===== src/rtl/lsu_pkg.sv =====
// lsu_pkg: shared encodings for the memory stage (store/load sizes, result select, FSM states, misalign rule)
package lsu_pkg;
  typedef enum logic [1:0] {SW = 2'b00, SH = 2'b01, SB = 2'b10} store_src_e;
  typedef enum logic [2:0] {LW = 3'b000, LH = 3'b001, LHU = 3'b010, LB = 3'b011, LBU = 3'b100} load_src_e;
  typedef enum logic {IDLE, BUSY} state_e;
  localparam logic [2:0] RES_MEM = 3'b001;
  function automatic logic misaligned(input logic mem_write, input logic [1:0] store_src,
                                      input logic [2:0] load_src, input logic [1:0] off);
    return mem_write ? (store_src == SW ? |off : store_src == SH & off[0])
                     : (load_src == LW ? |off : (load_src == LH | load_src == LHU) & off[0]);
  endfunction
endpackage


===== src/rtl/lsu_mem_stage_load_extend.sv =====
// load_extend: picks the addressed byte/half of a read word (rdata, off, load_src) and sign/zero-extends it into ext
module load_extend
  import lsu_pkg::*;
#(
  parameter int XLEN = 32
) (
  input  logic [XLEN-1:0] rdata,
  input  logic [1:0]      off,
  input  logic [2:0]      load_src,
  output logic [XLEN-1:0] ext
);
  logic [7:0] b;
  logic [15:0] h;
  always_comb begin
    b = off == 2'd0 ? rdata[7:0] : off == 2'd1 ? rdata[15:8] : off == 2'd2 ? rdata[23:16] : rdata[31:24];
    h = off[1] ? rdata[31:16] : rdata[15:0];
    ext = load_src == LH  ? {{(XLEN-16){h[15]}}, h} :
          load_src == LHU ? {{(XLEN-16){1'b0}}, h} :
          load_src == LB  ? {{(XLEN-8){b[7]}}, b} :
          load_src == LBU ? {{(XLEN-8){1'b0}}, b} : rdata;
  end
endmodule


===== src/rtl/lsu_mem_stage.sv =====
// lsu_mem_stage: RISC-V memory stage with E->M/M->W registers, req/ack dmem port (addr/we/be/wdata aligned, rdata extended), StallMem while an access is pending; MISALIGN_TRAP_EN adds a sticky MisalignM and suppresses misaligned accesses
module lsu_mem_stage
  import lsu_pkg::*;
#(
  parameter int XLEN   = 32,
  parameter int RWIDTH = 5
) (
  input  logic              clk,
  input  logic              reset,
  input  logic              RegWriteE,
  input  logic              MemWriteE,
  input  logic [2:0]        ResultSrcE,
  input  logic [XLEN-1:0]   ALUResultE,
  input  logic [XLEN-1:0]   WriteDataE,
  input  logic [RWIDTH-1:0] RdE,
  input  logic [XLEN-1:0]   PCPlus4E,
  input  logic [1:0]        StoreSrcE,
  input  logic [2:0]        LoadSrcE,
  output logic [XLEN-1:0]   ALUResultM,
  output logic [RWIDTH-1:0] RdM,
  output logic              RegWriteM,
  output logic              StallMem,
  output logic              DmemReq,
  output logic              DmemWe,
  output logic [XLEN-1:0]   DmemAddr,
  output logic [XLEN-1:0]   DmemWdata,
  output logic [3:0]        DmemBe,
  input  logic              DmemAck,
  input  logic [XLEN-1:0]   DmemRdata,
  output logic              RegWriteW,
  output logic [RWIDTH-1:0] RdW,
  output logic [2:0]        ResultSrcW,
  output logic [XLEN-1:0]   ALUResultW,
  output logic [XLEN-1:0]   ReadDataW,
  output logic [XLEN-1:0]   PCPlus4W
`ifdef MISALIGN_TRAP_EN
  ,
  output logic              MisalignM
`endif
);
  typedef struct packed {
    logic              reg_write;
    logic              mem_write;
    logic [2:0]        result_src;
    logic [XLEN-1:0]   alu_result;
    logic [XLEN-1:0]   write_data;
    logic [RWIDTH-1:0] rd;
    logic [XLEN-1:0]   pc_plus4;
    logic [1:0]        store_src;
    logic [2:0]        load_src;
  } m_t;
  typedef struct packed {
    logic              reg_write;
    logic [RWIDTH-1:0] rd;
    logic [2:0]        result_src;
    logic [XLEN-1:0]   alu_result;
    logic [XLEN-1:0]   read_data;
    logic [XLEN-1:0]   pc_plus4;
  } w_t;
  m_t m_q, m_d;
  w_t w_q, w_d;
  state_e state_q, state_d;
  logic [1:0] off;
  logic mem_op, mis, ack;
  logic [XLEN-1:0] ext;
  assign off    = m_q.alu_result[1:0];
  assign mem_op = m_q.mem_write | (m_q.result_src == RES_MEM);
  assign ack    = DmemReq & DmemAck;
`ifdef MISALIGN_TRAP_EN
  logic misalign_q, misalign_d;
  assign mis       = mem_op & misaligned(m_q.mem_write, m_q.store_src, m_q.load_src, off);
  assign MisalignM = misalign_q;
  always_comb misalign_d = misalign_q | mis;
  always_ff @(posedge clk) misalign_q <= reset ? 1'b0 : misalign_d;
`else
  assign mis = 1'b0;
`endif
  load_extend #(.XLEN(XLEN)) u_ext (
    .rdata    (DmemRdata),
    .off      (off),
    .load_src (m_q.load_src),
    .ext      (ext)
  );
  always_ff @(posedge clk) begin
    state_q <= reset ? IDLE : state_d;
    m_q     <= reset ? '0 : m_d;
    w_q     <= reset ? '0 : w_d;
  end
  always_comb begin
    state_d = state_q == IDLE ? (DmemReq & ~DmemAck ? BUSY : IDLE) : (DmemAck ? IDLE : BUSY);
  end
  // M holds in BUSY, so the request stays up with identical address/data until the ack
  always_comb begin
    DmemReq   = (state_q == BUSY) | (mem_op & ~mis);
    DmemWe    = DmemReq & m_q.mem_write;
    StallMem  = mem_op & DmemReq & ~DmemAck;
    DmemAddr  = {m_q.alu_result[XLEN-1:2], 2'b00};
    DmemBe    = ~m_q.mem_write ? 4'b1111 :
                m_q.store_src == SB ? 4'b0001 << off :
                m_q.store_src == SH ? (off[1] ? 4'b1100 : 4'b0011) : 4'b1111;
    DmemWdata = m_q.store_src == SB ? {(XLEN/8){m_q.write_data[7:0]}} :
                m_q.store_src == SH ? {(XLEN/16){m_q.write_data[15:0]}} : m_q.write_data;
  end
  always_comb begin
    m_d = StallMem ? m_q : m_t'({RegWriteE, MemWriteE, ResultSrcE, ALUResultE, WriteDataE,
                                 RdE, PCPlus4E, StoreSrcE, LoadSrcE});
    w_d = w_t'({m_q.reg_write & ~m_q.mem_write & ~StallMem & ~mis, m_q.rd, m_q.result_src,
                m_q.alu_result, ack ? ext : w_q.read_data, m_q.pc_plus4});
  end
  assign ALUResultM = m_q.alu_result;
  assign RdM        = m_q.rd;
  assign RegWriteM  = m_q.reg_write;
  assign RegWriteW  = w_q.reg_write;
  assign RdW        = w_q.rd;
  assign ResultSrcW = w_q.result_src;
  assign ALUResultW = w_q.alu_result;
  assign ReadDataW  = w_q.read_data;
  assign PCPlus4W   = w_q.pc_plus4;
endmodule


===== config.mk =====
export PLATFORM = ihp-sg13g2
export DESIGN_NAME = lsu_mem_stage
export DESIGN_NICKNAME = d
export VERILOG_FILES = /design/src/rtl/lsu_pkg.sv /design/src/rtl/lsu_mem_stage_load_extend.sv /design/src/rtl/lsu_mem_stage.sv
export SDC_FILE = /design/constraint.sdc
export NUM_CORES = 1
export LEC_CHECK = 0
export BUFFER_PORTS_ARGS = -buffer_cell sg13g2_buf_1
export CAP_MARGIN = 20
export CORE_MARGIN = 25
export CORE_UTILIZATION = 29
export CTS_BUF_LIST = sg13g2_buf_8 sg13g2_buf_16
export DETAILED_ROUTE_END_ITERATION = 10
export PLACE_DENSITY_LB_ADDON = 0.08
export SETUP_SLACK_MARGIN = 0.3
export SLEW_MARGIN = 20
export SYNTH_ARGS = -nofsm -noshare
export SYNTH_HDL_FRONTEND = slang
export SYNTH_SLANG_ARGS = --single-unit

===== constraint.sdc =====
create_clock -name clk -period 1.44 [get_ports clk]
set_input_delay 0.072 -clock clk [delete_from_list [all_inputs] [get_ports clk]]
set_output_delay 0.072 -clock clk [all_outputs]
set_load 0.005 [all_outputs]

; ---- Yosys cells after proc, flatten, opt, wreduce, memory -nomap -nowiden
; Cells that the tools add are included.
[word_totals]
ff_bits = 217
latch_bits = 0
ramBits = 0
rom_bits = 0
in_bits = 146
output_inout_bits = 214
elab_cells = 56
mem_count = 0
[classes]
n_addsub = 0
multipliers = 0
div_mod_pow = 0
magnitude_cmp = 0
n_eq_ne = 9
n_shift = 1
muxes = 17
n_bitwise = 12
reduce_logical = 1
[op_table]
columns = op, n
row1 = $mux 32, 6
row2 = $mux 8, 3
row3 = $mux 16, 1
row4 = $mux 4, 4
row5 = $and 1x1->1, 7
row6 = $eq 3x1->1 const B, 2
row7 = $eq 3x2->1 const B, 2
row8 = $eq 2x1->1 const B, 2
row9 = $eq 2x2->1 const B, 2
row10 = $shl 1x2->4 const A, 1
row11 = $eq 3x3->1 const B, 1
row12 = $mux 1, 3
row13 = $not 1->1, 3
row14 = $logic_not 2->1, 1
row15 = $or 1x1->1, 2

; ---- Depth between registers and ports, before layout
; Gate-level depths: netlist of the first run.
[logic_depth]
ltp_word = 8
mapped_depth = 8
depth_no_buf = 4

; ---- Modules after synthesis
; Synthesis of the first run repeated with hierarchy kept, for this count alone.
[unflattened]
hier_cells = 1036
hier_area_um2 = 20277.4
[by_module_without_submodules]
columns = module, n_inst, cells_each, area_per_inst_um2, seq_area_each_um2
row1 = lsu_mem_stage, 1, 871, 18401.6, 10630.6
row2 = load_extend, 1, 165, 1875.8, 0.0

; ---- Least setup slack after synthesis of the first run
; No wires, ideal clock.
[synth_path]
path_type = reg2reg
startpoint = register m_q, in the netlist ALUResultM[1]
endpoint = register w_q, in the netlist ReadDataW[20]
arrival_ps = 962
t_required_ps = 1308
setup_slack_ps = 346
stages_incl_launch_ff = 8
n_path_buf = 3
period_less_slack_ps = 1094
cell_sequence = dfrbpq_1 > buf_8 > mux2_2 > mux2_1 > buf_8 > buf_16 > a221oi_1 > nor4_2
[synth_via]
elab_chain_len = 7
word_cells_on_any_way = 10
classes_between = eq/ne: 2 / mux: 7 / reduce/logical: 1
[synth_rtl]
columns = element, line
row1 = from (decl), lsu_mem_stage.sv:60  ; m_t m_q, m_d;
row2 = from (signal assigned), lsu_mem_stage.sv:86  ; m_q <= reset ? '0 : m_d;
row3 = $eq 2x2->1, lsu_mem_stage_load_extend.sv:15  ; b = off == 2'd0 ? rdata[7:0] : off == 2'd1 ? rdata[15:8] : off == 2'd2 ? rdata[23:16] : rdata[31:24];
row4 = $mux 8 (3 in series), lsu_mem_stage_load_extend.sv:15
row5 = $mux 32, lsu_mem_stage_load_extend.sv:19  ; load_src == LB ? {{(XLEN-8){b[7]}}, b} :
row6 = $mux 32, lsu_mem_stage_load_extend.sv:18  ; load_src == LHU ? {{(XLEN-16){1'b0}}, h} :
row7 = $mux 32 (*), lsu_mem_stage_load_extend.sv:17  ; ext = load_src == LH ? {{(XLEN-16){h[15]}}, h} :
row8 = to (signal assigned), lsu_mem_stage.sv:87  ; w_q <= reset ? '0 : w_d;
row9 = to (decl), lsu_mem_stage.sv:61  ; w_t w_q, w_d;
; Mark *: on every way between the ends. The rest lies on a longest branch, timed or not.
; A chain may end at the register's enable or synchronous reset.

; ---- Final worst setup path of the first run
[layout_path]
startpoint = register m_q[3] (netlist bit)
endpoint = output port DmemBe[3]
[layout_via]
elab_chain_len = 4
word_cells_on_any_way = 5
classes_between = eq/ne: 2 / mux: 3
[layout_rtl]
columns = element, line
row1 = $eq 2x1->1, lsu_mem_stage.sv:100  ; m_q.store_src == SH ? (off[1] ? 4'b1100 : 4'b0011) : 4'b1111;
row2 = $mux 4, lsu_mem_stage.sv:100
row3 = $mux 4 (*), lsu_mem_stage.sv:99  ; m_q.store_src == SB ? 4'b0001 << off :
row4 = $mux 4 (*), lsu_mem_stage.sv:98  ; DmemBe = ~m_q.mem_write ? 4'b1111 :
row5 = to (decl), lsu_mem_stage.sv:27  ; output logic [3:0] DmemBe,
; Marks and branches as above.

==> qor.csv, run 1 <==
stage,metric,value,unit
sta,Worst-Margin Slew,273.0,ps
sta,Final Hold Fails,0,
global_routing,vias in the first global route,10210,
route,vias per std cell,5.272,
clocking,largest buffer count on any clock path,3,
clocking,Clock Root Buffer,buf_8,
global_routing,global-route wire length before repair,79.74,mm
yosys,post-synthesis simple-gate area fraction,14.98,%
global_routing,gr usage total,7.481,%
placement,worst slack at placement,134.0,ps
sta,Final Setup Violations,0,
sta,unrepaired setup endpoints after global routing,yes,
finish,Layout Utilization,43.23,%
yosys,Synth area leader,dfrbpq_1,
pwr,Internal,12970,uW
placement,GP Congestion,0.5894,
yosys,YS warnings,1,
pwr,clock network fraction of total power,31.2,%
pwr,Peak VDD IR,0.01015,V
global_routing,Top Usage Layer GRT,Metal2,
route,Iter 0 DRT Violations,443,
yosys,synthesized area,19140,um2
critical_path,critical path type,register to output port,
global_routing,Metal4 Usage GRT,0,%
route,DRT Wirelength,55.98,mm
yosys,#FFs+latches synth,217,
yosys,Synth Instances,1061,
clocking,Clock Sinks,217,
global_routing,GRT overflow,0,
floorplan,Die Y,306.9,um
yosys,Area contributors post-synth,"dfrbpq_1 56%, o21ai_1 6.8%, nand3_1 5.7%, a21oi_1 5.6%, buf_1 4.9%",
sta,min Tclk post-route,1223,ps
clocking,CTS buffer count,33,
critical_path,CP max FO,5,
yosys,"Avg Cell Area, Syn",18.04,um2
sta,max-fanout violation count,0,
route,Routed wire per std cell,31.00,um
placement,count of buffers from port buffering,357,
floorplan,core box area,64920,um2
placement,Placed Cells,1610,
pwr,Reg power frac,55.0,%
pwr,sw power,2993,uW
floorplan,Tap Count,0,
critical_path,WP data required,1370,ps
critical_path,critical path arrival,1150,ps
clocking,Skew-Pair Late Insertion Delay,310,ps
finish,share of layout cells above drive strength 1,12.13,%
sta,final setup skew,6.722,ps
clocking,"CTS clk-pin slew, worst paths",30,ps
route,post-route ant nets,0,
pwr,switching fraction of total power,18.74,%
yosys,XOR/XNOR Fraction of Synth Area,0.07584,%
clocking,CTS H-Tree Depth,2,
global_routing,Metal3 global-route usage,13.13,%
critical_path,CP endpoint kind,output port,
sta,Final WS setup,217.5,ps
floorplan,Starting Density,29.48,%
yosys,sequential area share after synthesis,55.54,%
pwr,leakage power,2.493,uW
finish,Ant. Diodes,0,
yosys,Unique masters post-synth,33,
sta,period utilization,84.90,%
placement,Post-DP HPWL,44.90,mm
yosys,complex-gate fraction of the synthesized area,15.49,%
pwr,PD cells,569.0,nW/um2
global_routing,initial antenna violation count,0,
clocking,CTS tree,built,
finish,synth-to-layout area growth,46.63,%
sta,worst hold margin,27.37,ps
sta,Slew Limit Headroom,89.11,%
yosys,post-synthesis mux area share,3.716,%
floorplan,Die W,306.9,um
critical_path,startpoint type of the worst setup path,register,
finish,nets@finish,1952,
floorplan,io pins,360,
finish,Layout Cells excl Fill,1806,
global_routing,largest net degree at the start of global routing,9,
route,router iterations before antenna repair,4,
sta,fmax,0.8180,GHz
outcome,status,"finished, final reports clean",
yosys,top cell type's share of synthesized area,55.54,%
yosys,largest family of logic cells by synthesized area,compound AO/OA/AOI/OAI gates,
route,DRC viols,0,
worst_hold_path,Hold Path Class,input port to register,
route,via count,9522,
sta,setup_tns,0,ps
floorplan,Rows,67,
sta,Final Max Slew Viols,0,
global_routing,Metal2 Use GR,17.15,%
pwr,logic gate share of total power,13.8,%
flow_run,total of max-cap violations,0,
floorplan,Die ar.,94190,um2
per-layer routing:
metal   up-vias  wire length [um]
Metal1     5101                 -
Metal4        0               571
Metal3       83             27130
Metal2     4338             28270
Metal5        -                 0
repair_timing:
action,CTS,global route
gates resized for setup,109,91
hold endpoints to repair,116,0
pin swaps,16,55
setup buffers,23,22
hold buffers,116,0
setup endpoints to repair,134,140
metrics by stage:
stage | total power, uW | cell area, um2
floorplan | 9770 | 20720
detailed placement | 10400 | 22960
global route | 16540 | 28070
global placement | 10410 | 22960
CTS | 15830 | 27110
finish | 15970 | 28070
kinds of logic (layout without fill, tap and decap cells):
group,Yosys count,after routing
multiplexers,38,38
AO/OA/AOI/OAI,305,305
other,2,219
buffers and inverters,208,736
AND/OR/NAND/NOR,290,290
XOR/XNOR,1,1
flip-flops,217,217
synthesized netlist by cell type (all sizes together):
cell,n
and3,1
dfrbpq,217
nand4,1
nor3,1
nand2,4
nor2,24
tielo,1
tiehi,1
xor2,1
nand2b,11
nor4,17
a22oi,8
mux4,1
and2,14
a21oi,120
inv,18
nor2b,79
a21o,1
nand3b,15
buf,190
a221oi,32
o21ai,144
mux2,37
or3,3
nand3,120
final cells by class:
type	instances	area [um2]
Clock buffer	34	1433
Clock inverter	1	5.443
Fill cell	3985	36850
Inverter	18	101.6
Multi-Input combinational cell	634	6603
Sequential cell	217	10650
Tie cell	219	1589
Timing Repair Buffer	683	7688
critical path: stages, from the launching register on:
cell,delay [ps]
dfrbpq_2,200
nor2b_2,110
nand2b_1,90
buf_8,90
nor2b_2,150
o21ai_1,100
buf_2,100
registers in the layout, summed over array words and instances (netlist names):
signal / flops
ALUResultM: 32
ALUResultW: 32
PCPlus4W: 32
RdM: 5
RdW: 5
ReadDataW: 32
RegWriteM: 1
RegWriteW: 1
ResultSrcW: 3
m_q: 73
state_q: 1
power groups by stage:
stage / clock, uW / combinational, uW / sequential [uW]
global route: 5310 / 2420 / 8810
floorplan: 0 / 990 / 8780
finish: 4980 / 2210 / 8780
global placement: 0 / 1570 / 8840
CTS: 5080 / 1970 / 8780
detailed placement: 0 / 1550 / 8850
cells in the final DEF (no fill, tap or decap), drive strengths merged:
cell and instances:
buf 601, tiehi 217, dfrbpq 217, o21ai 144, nand3 120, a21oi 120, dlygate4sd3 116, nor2b 79
mux2 37, a221oi 32, nor2 24, inv 19, nor4 17, nand3b 15, and2 14, nand2b 11
a22oi 8, nand2 4, or3 3, tielo 2, a21o 1, and3 1, mux4 1, xor2 1
nor3 1, nand4 1
path summary, 6_finish.rpt:
check	startpoint	to	depth (start not counted)	slack, ps
min reg2reg	m_q[17]	PCPlus4W[12]	1	270
max	m_q[3]	DmemBe[3]	6	220
max reg2reg	m_q[106]	ReadDataW[26]	9	250
min	ResultSrcE[0]	m_q[106]	3	30
No activity file was read; power rests on OpenSTA's default activity.
==> run 2, diff against run 1 <==
--- a/config.mk
+++ b/config.mk
@@ -5,6 +5,7 @@
 export SDC_FILE = /design/constraint.sdc
 export NUM_CORES = 1
 export LEC_CHECK = 0
+export ABC_AREA = 1
 export BUFFER_PORTS_ARGS = -buffer_cell sg13g2_buf_1
 export CAP_MARGIN = 20
 export CORE_MARGIN = 25
==> constraint.sdc (replaced) <==
create_clock -name clk -period 1.18 [get_ports clk]
set_input_delay 0.059 -clock clk [delete_from_list [all_inputs] [get_ports clk]]
set_output_delay 0.059 -clock clk [all_outputs]
set_load 0.005 [all_outputs]
==> run 2 against run 1 <==
Synthesized cell count grew 3.9%. Clock skew grew 4.0 ps. Worst setup slack lost 210 ps. Largest cell class unchanged. First-iteration DRC count shrank 5.9%. Register-to-register slack lost 180 ps. Area after synthesis shrank 5.6%. Die area shrank 4.7%.
==> qor.csv, run 2 <==
stage,metric,value,unit,change
outcome,status,"finished, final reports clean",,unchanged
sta,Slew Limit Headroom,90.18,%,was 89.11%
floorplan,Starting Density,29.52,%,was 29.48%
global_routing,gr usage total,7.287,%,was 7.481%
route,router iterations before antenna repair,4,,unchanged
route,post-route ant nets,0,,unchanged
yosys,synthesized area,18070,um2,was 19140 um2
sta,Final Max Slew Viols,0,,unchanged
placement,worst slack at placement,5.746,ps,was 134.0 ps
global_routing,largest net degree at the start of global routing,9,,unchanged
critical_path,critical path arrival,1120,ps,was 1150 ps
route,DRC viols,0,,unchanged
critical_path,CP endpoint kind,output port,,unchanged
critical_path,FF-to-FF setup slack,70,ps,was 250 ps
route,DRT Wirelength,51.22,mm,was 55.98 mm
clocking,Skew-Pair Late Insertion Delay,310,ps,about the same
global_routing,initial antenna violation count,0,,unchanged
critical_path,r2r startpoint,m_q[107],,was m_q[106]
critical_path,Worst Setup SP,m_q[4],,was m_q[3]
sta,fmax,0.8495,GHz,
finish,share of layout cells above drive strength 1,19.09,%,was 12.13%
critical_path,CP max FO,4,,was 5
finish,Ant. Diodes,0,,unchanged
critical_path,startpoint type of the worst setup path,register,,unchanged
yosys,#FFs+latches synth,217,,unchanged
sta,min Tclk post-route,1177,ps,
route,vias per std cell,4.800,,was 5.272
sta,final setup skew,10.76,ps,was 6.722 ps
yosys,YS warnings,1,,unchanged
yosys,"count leader, synth",dfrbpq_1,,unchanged
critical_path,WP data required,1120,ps,was 1370 ps
finish,Final Cell Area,29670,um2,was 28070 um2
critical_path,RR Endpoint,ALUResultM[11],,was ReadDataW[26]
global_routing,global-route wire length before repair,73.81,mm,was 79.74 mm
yosys,Unique masters post-synth,28,,was 33
global_routing,vias in the first global route,9778,,was 10210
route,Iter 0 DRT Violations,417,,was 443
placement,count of buffers from port buffering,357,,unchanged
finish,fillcell total,3567,,was 3985
sta,period utilization,99.76,%,
sta,Final Hold Fails,0,,unchanged
pwr,PD cells,672.2,nW/um2,was 569.0 nW/um2
clocking,Clock Sinks,217,,unchanged
placement,Post-DP HPWL,40.47,mm,was 44.90 mm
worst_hold_path,Hold Path Class,input port to register,,unchanged
yosys,sequential area share after synthesis,58.83,%,was 55.54%
flow_run,total of max-cap violations,0,,unchanged
critical_path,critical path type,register to output port,,unchanged
floorplan,Tap Count,0,,unchanged
yosys,"Avg Cell Area, Syn",16.40,um2,was 18.04 um2
finish,most frequent cells in the layout,"412 x buf_1, 217 x tiehi, 211 x dfrbpq_1",,"was 426 x buf_1, 217 x tiehi, 209 x dfrbpq_1"
route,DR WL Metal4,899,um,was 571 um
clocking,CTS tree,built,,unchanged
finish,FF/Latch Area,10640,um2,was 10650 um2
floorplan,core box area,61210,um2,was 64920 um2
clocking,Clock Root Buffer,buf_8,,unchanged
clocking,CTS H-Tree Depth,2,,unchanged
sta,Final WS setup,2.798,ps,was 217.5 ps
yosys,Synth area leader,dfrbpq_1,,unchanged
yosys,Main synth FF type,dfrbpq_1,,unchanged
floorplan,io pins,360,,unchanged
clocking,CTS buffer count,33,,unchanged
floorplan,Die ar.,89780,um2,was 94190 um2
pwr,leakage power,2.228,uW,was 2.493 uW
global_routing,GRT overflow,0,,unchanged
floorplan,Die W,299.6,um,was 306.9 um
critical_path,length in cells of the worst reg-to-reg path,11,,was 9
finish,nets@finish,2032,,was 1952
placement,GP Congestion,0.5764,,was 0.5894
pwr,total power,19950,uW,was 15970 uW
floorplan,Die Y,299.6,um,was 306.9 um
clocking,"CTS clk-pin slew, worst paths",30,ps,about the same
route,Metal3 Routed Length,23.28,mm,was 27.13 mm
finish,"most common cell after layout, fill and taps aside",buf_1,,unchanged
finish,Reg with most FFs,m_q,,unchanged
finish,Largest register FFs,73,,unchanged
yosys,top cell type's share of synthesized area,58.83,%,was 55.54%
yosys,synth cell count leaders,"217 x dfrbpq_1, 157 x o21ai_1, 133 x a21oi_1",,"was 217 x dfrbpq_1, 144 x o21ai_1, 128 x buf_1"
route,WL Metal2,27.02,mm,was 28.27 mm
placement,dpl cell area,22210,um2,was 22960 um2
route,via count,9053,,was 9522
route,Routed wire per std cell,27.16,um,was 31.00 um
critical_path,Critical Path End,DmemWdata[22],,was DmemBe[3]
sta,setup_tns,0,ps,unchanged
finish,synth-to-layout area growth,64.20,%,was 46.63%
sta,max-fanout violation count,0,,unchanged
sta,unrepaired setup endpoints after global routing,yes,,unchanged
floorplan,Rows,65,,was 67
sta,Worst-Margin Slew,246.2,ps,was 273.0 ps
yosys,Area contributors post-synth,"dfrbpq_1 59%, o21ai_1 7.9%, a21oi_1 6.7%, nand2_1 5.3%, buf_1 4.2%",,"was dfrbpq_1 56%, o21ai_1 6.8%, nand3_1 5.7%, a21oi_1 5.6%, buf_1 4.9%"
pwr,Peak VDD IR,0.007825,V,was 0.01015 V
yosys,Synth Instances,1102,,was 1061
finish,area of the multi-input gates,5824,um2,was 6603 um2
clocking,largest buffer count on any clock path,3,,unchanged
sta,Final Setup Violations,0,,unchanged
worst_hold_path,hold depth,3,,unchanged
finish,Layout Utilization,48.48,%,was 43.23%
run 2: cell count changes in the layout (fill, tap and decap cells not counted), moves of 40 or more:
cell     previous run  this run
buf_16             49       102
nand3_1           120        33
nand2_2             0        82
inv_1              17       115
nor2b_1            74        34
nand2_1             4        62
run 2: how the worst min path moves through the flow:
stage                              from            end
after floorplan                 DmemAck        state_q
after global placement          DmemAck        state_q
after detailed placement        DmemAck        state_q
after CTS                 DmemRdata[28]  ReadDataW[28]
after global routing      DmemRdata[21]  ReadDataW[21]
final                     ResultSrcE[2]       m_q[108]
run 2: worst max-delay path, stage by stage (launching register included):
cell and delay, ps:
dfrbpq_1 180, inv_2 40, nand2_2 40, inv_2 30, nor2_2 120, buf_2 130, mux2_1 180, buf_2 90
run 2: area by class of cell:
cell class                 count  share of cell area [%]
tie                          219                   5.356
clock inverter                 1                 0.01834
timing repair buffer         684                   31.72
inverter                     128                   2.580
sequential                   217                   35.86
multi-input combinational    603                   19.63
clock buffer                  34                   4.831
run 2: per-layer routing:
layer	part of all wire, %	GRT usage [%]	vias to the layer above
Metal1	-	-	5006
Metal2	53	17.51	3961
Metal3	45	12.14	82
Metal4	1.8	0	4
Metal5	0.018	0	-
run 2: repair_timing:
item | CTS | global route
setup buffers | 51 | 27
setup endpoints to repair | 175 | 175
pin swaps | 59 | 56
hold buffers | 111 | 0
endpoints found under the hold margin | 111 | 0
gates resized for setup | 306 | 110
run 2: cell families (layout without fill, tap and decap cells):
group	Yosys count	count (layout)	synth area share, %
AO/OA/AOI/OAI	309	309	15.92
AND/OR/NAND/NOR	286	286	12.91
multiplexers	8	8	0.8032
buffers and inverters	280	847	11.46
other	2	219	0.08032
flip-flops	217	217	58.83
run 2: through the flow:
stage | hold slack (ps) | cells
after floorplan | 117.7 | 1319
after global placement | 207.8 | 1662
after detailed placement | 206.9 | 1662
after CTS | 18.01 | 1859
after global routing | 20.08 | 1886
final | 9.641 | 1886
run 2: report_power, final:
part / internal [uW] / total, uW / switching (uW)
sequential: 10600 / 10800 / 187
combinational: 1740 / 3120 / 1370
clock: 3860 / 6040 / 2180
total: 16200 / 19900 / 3740
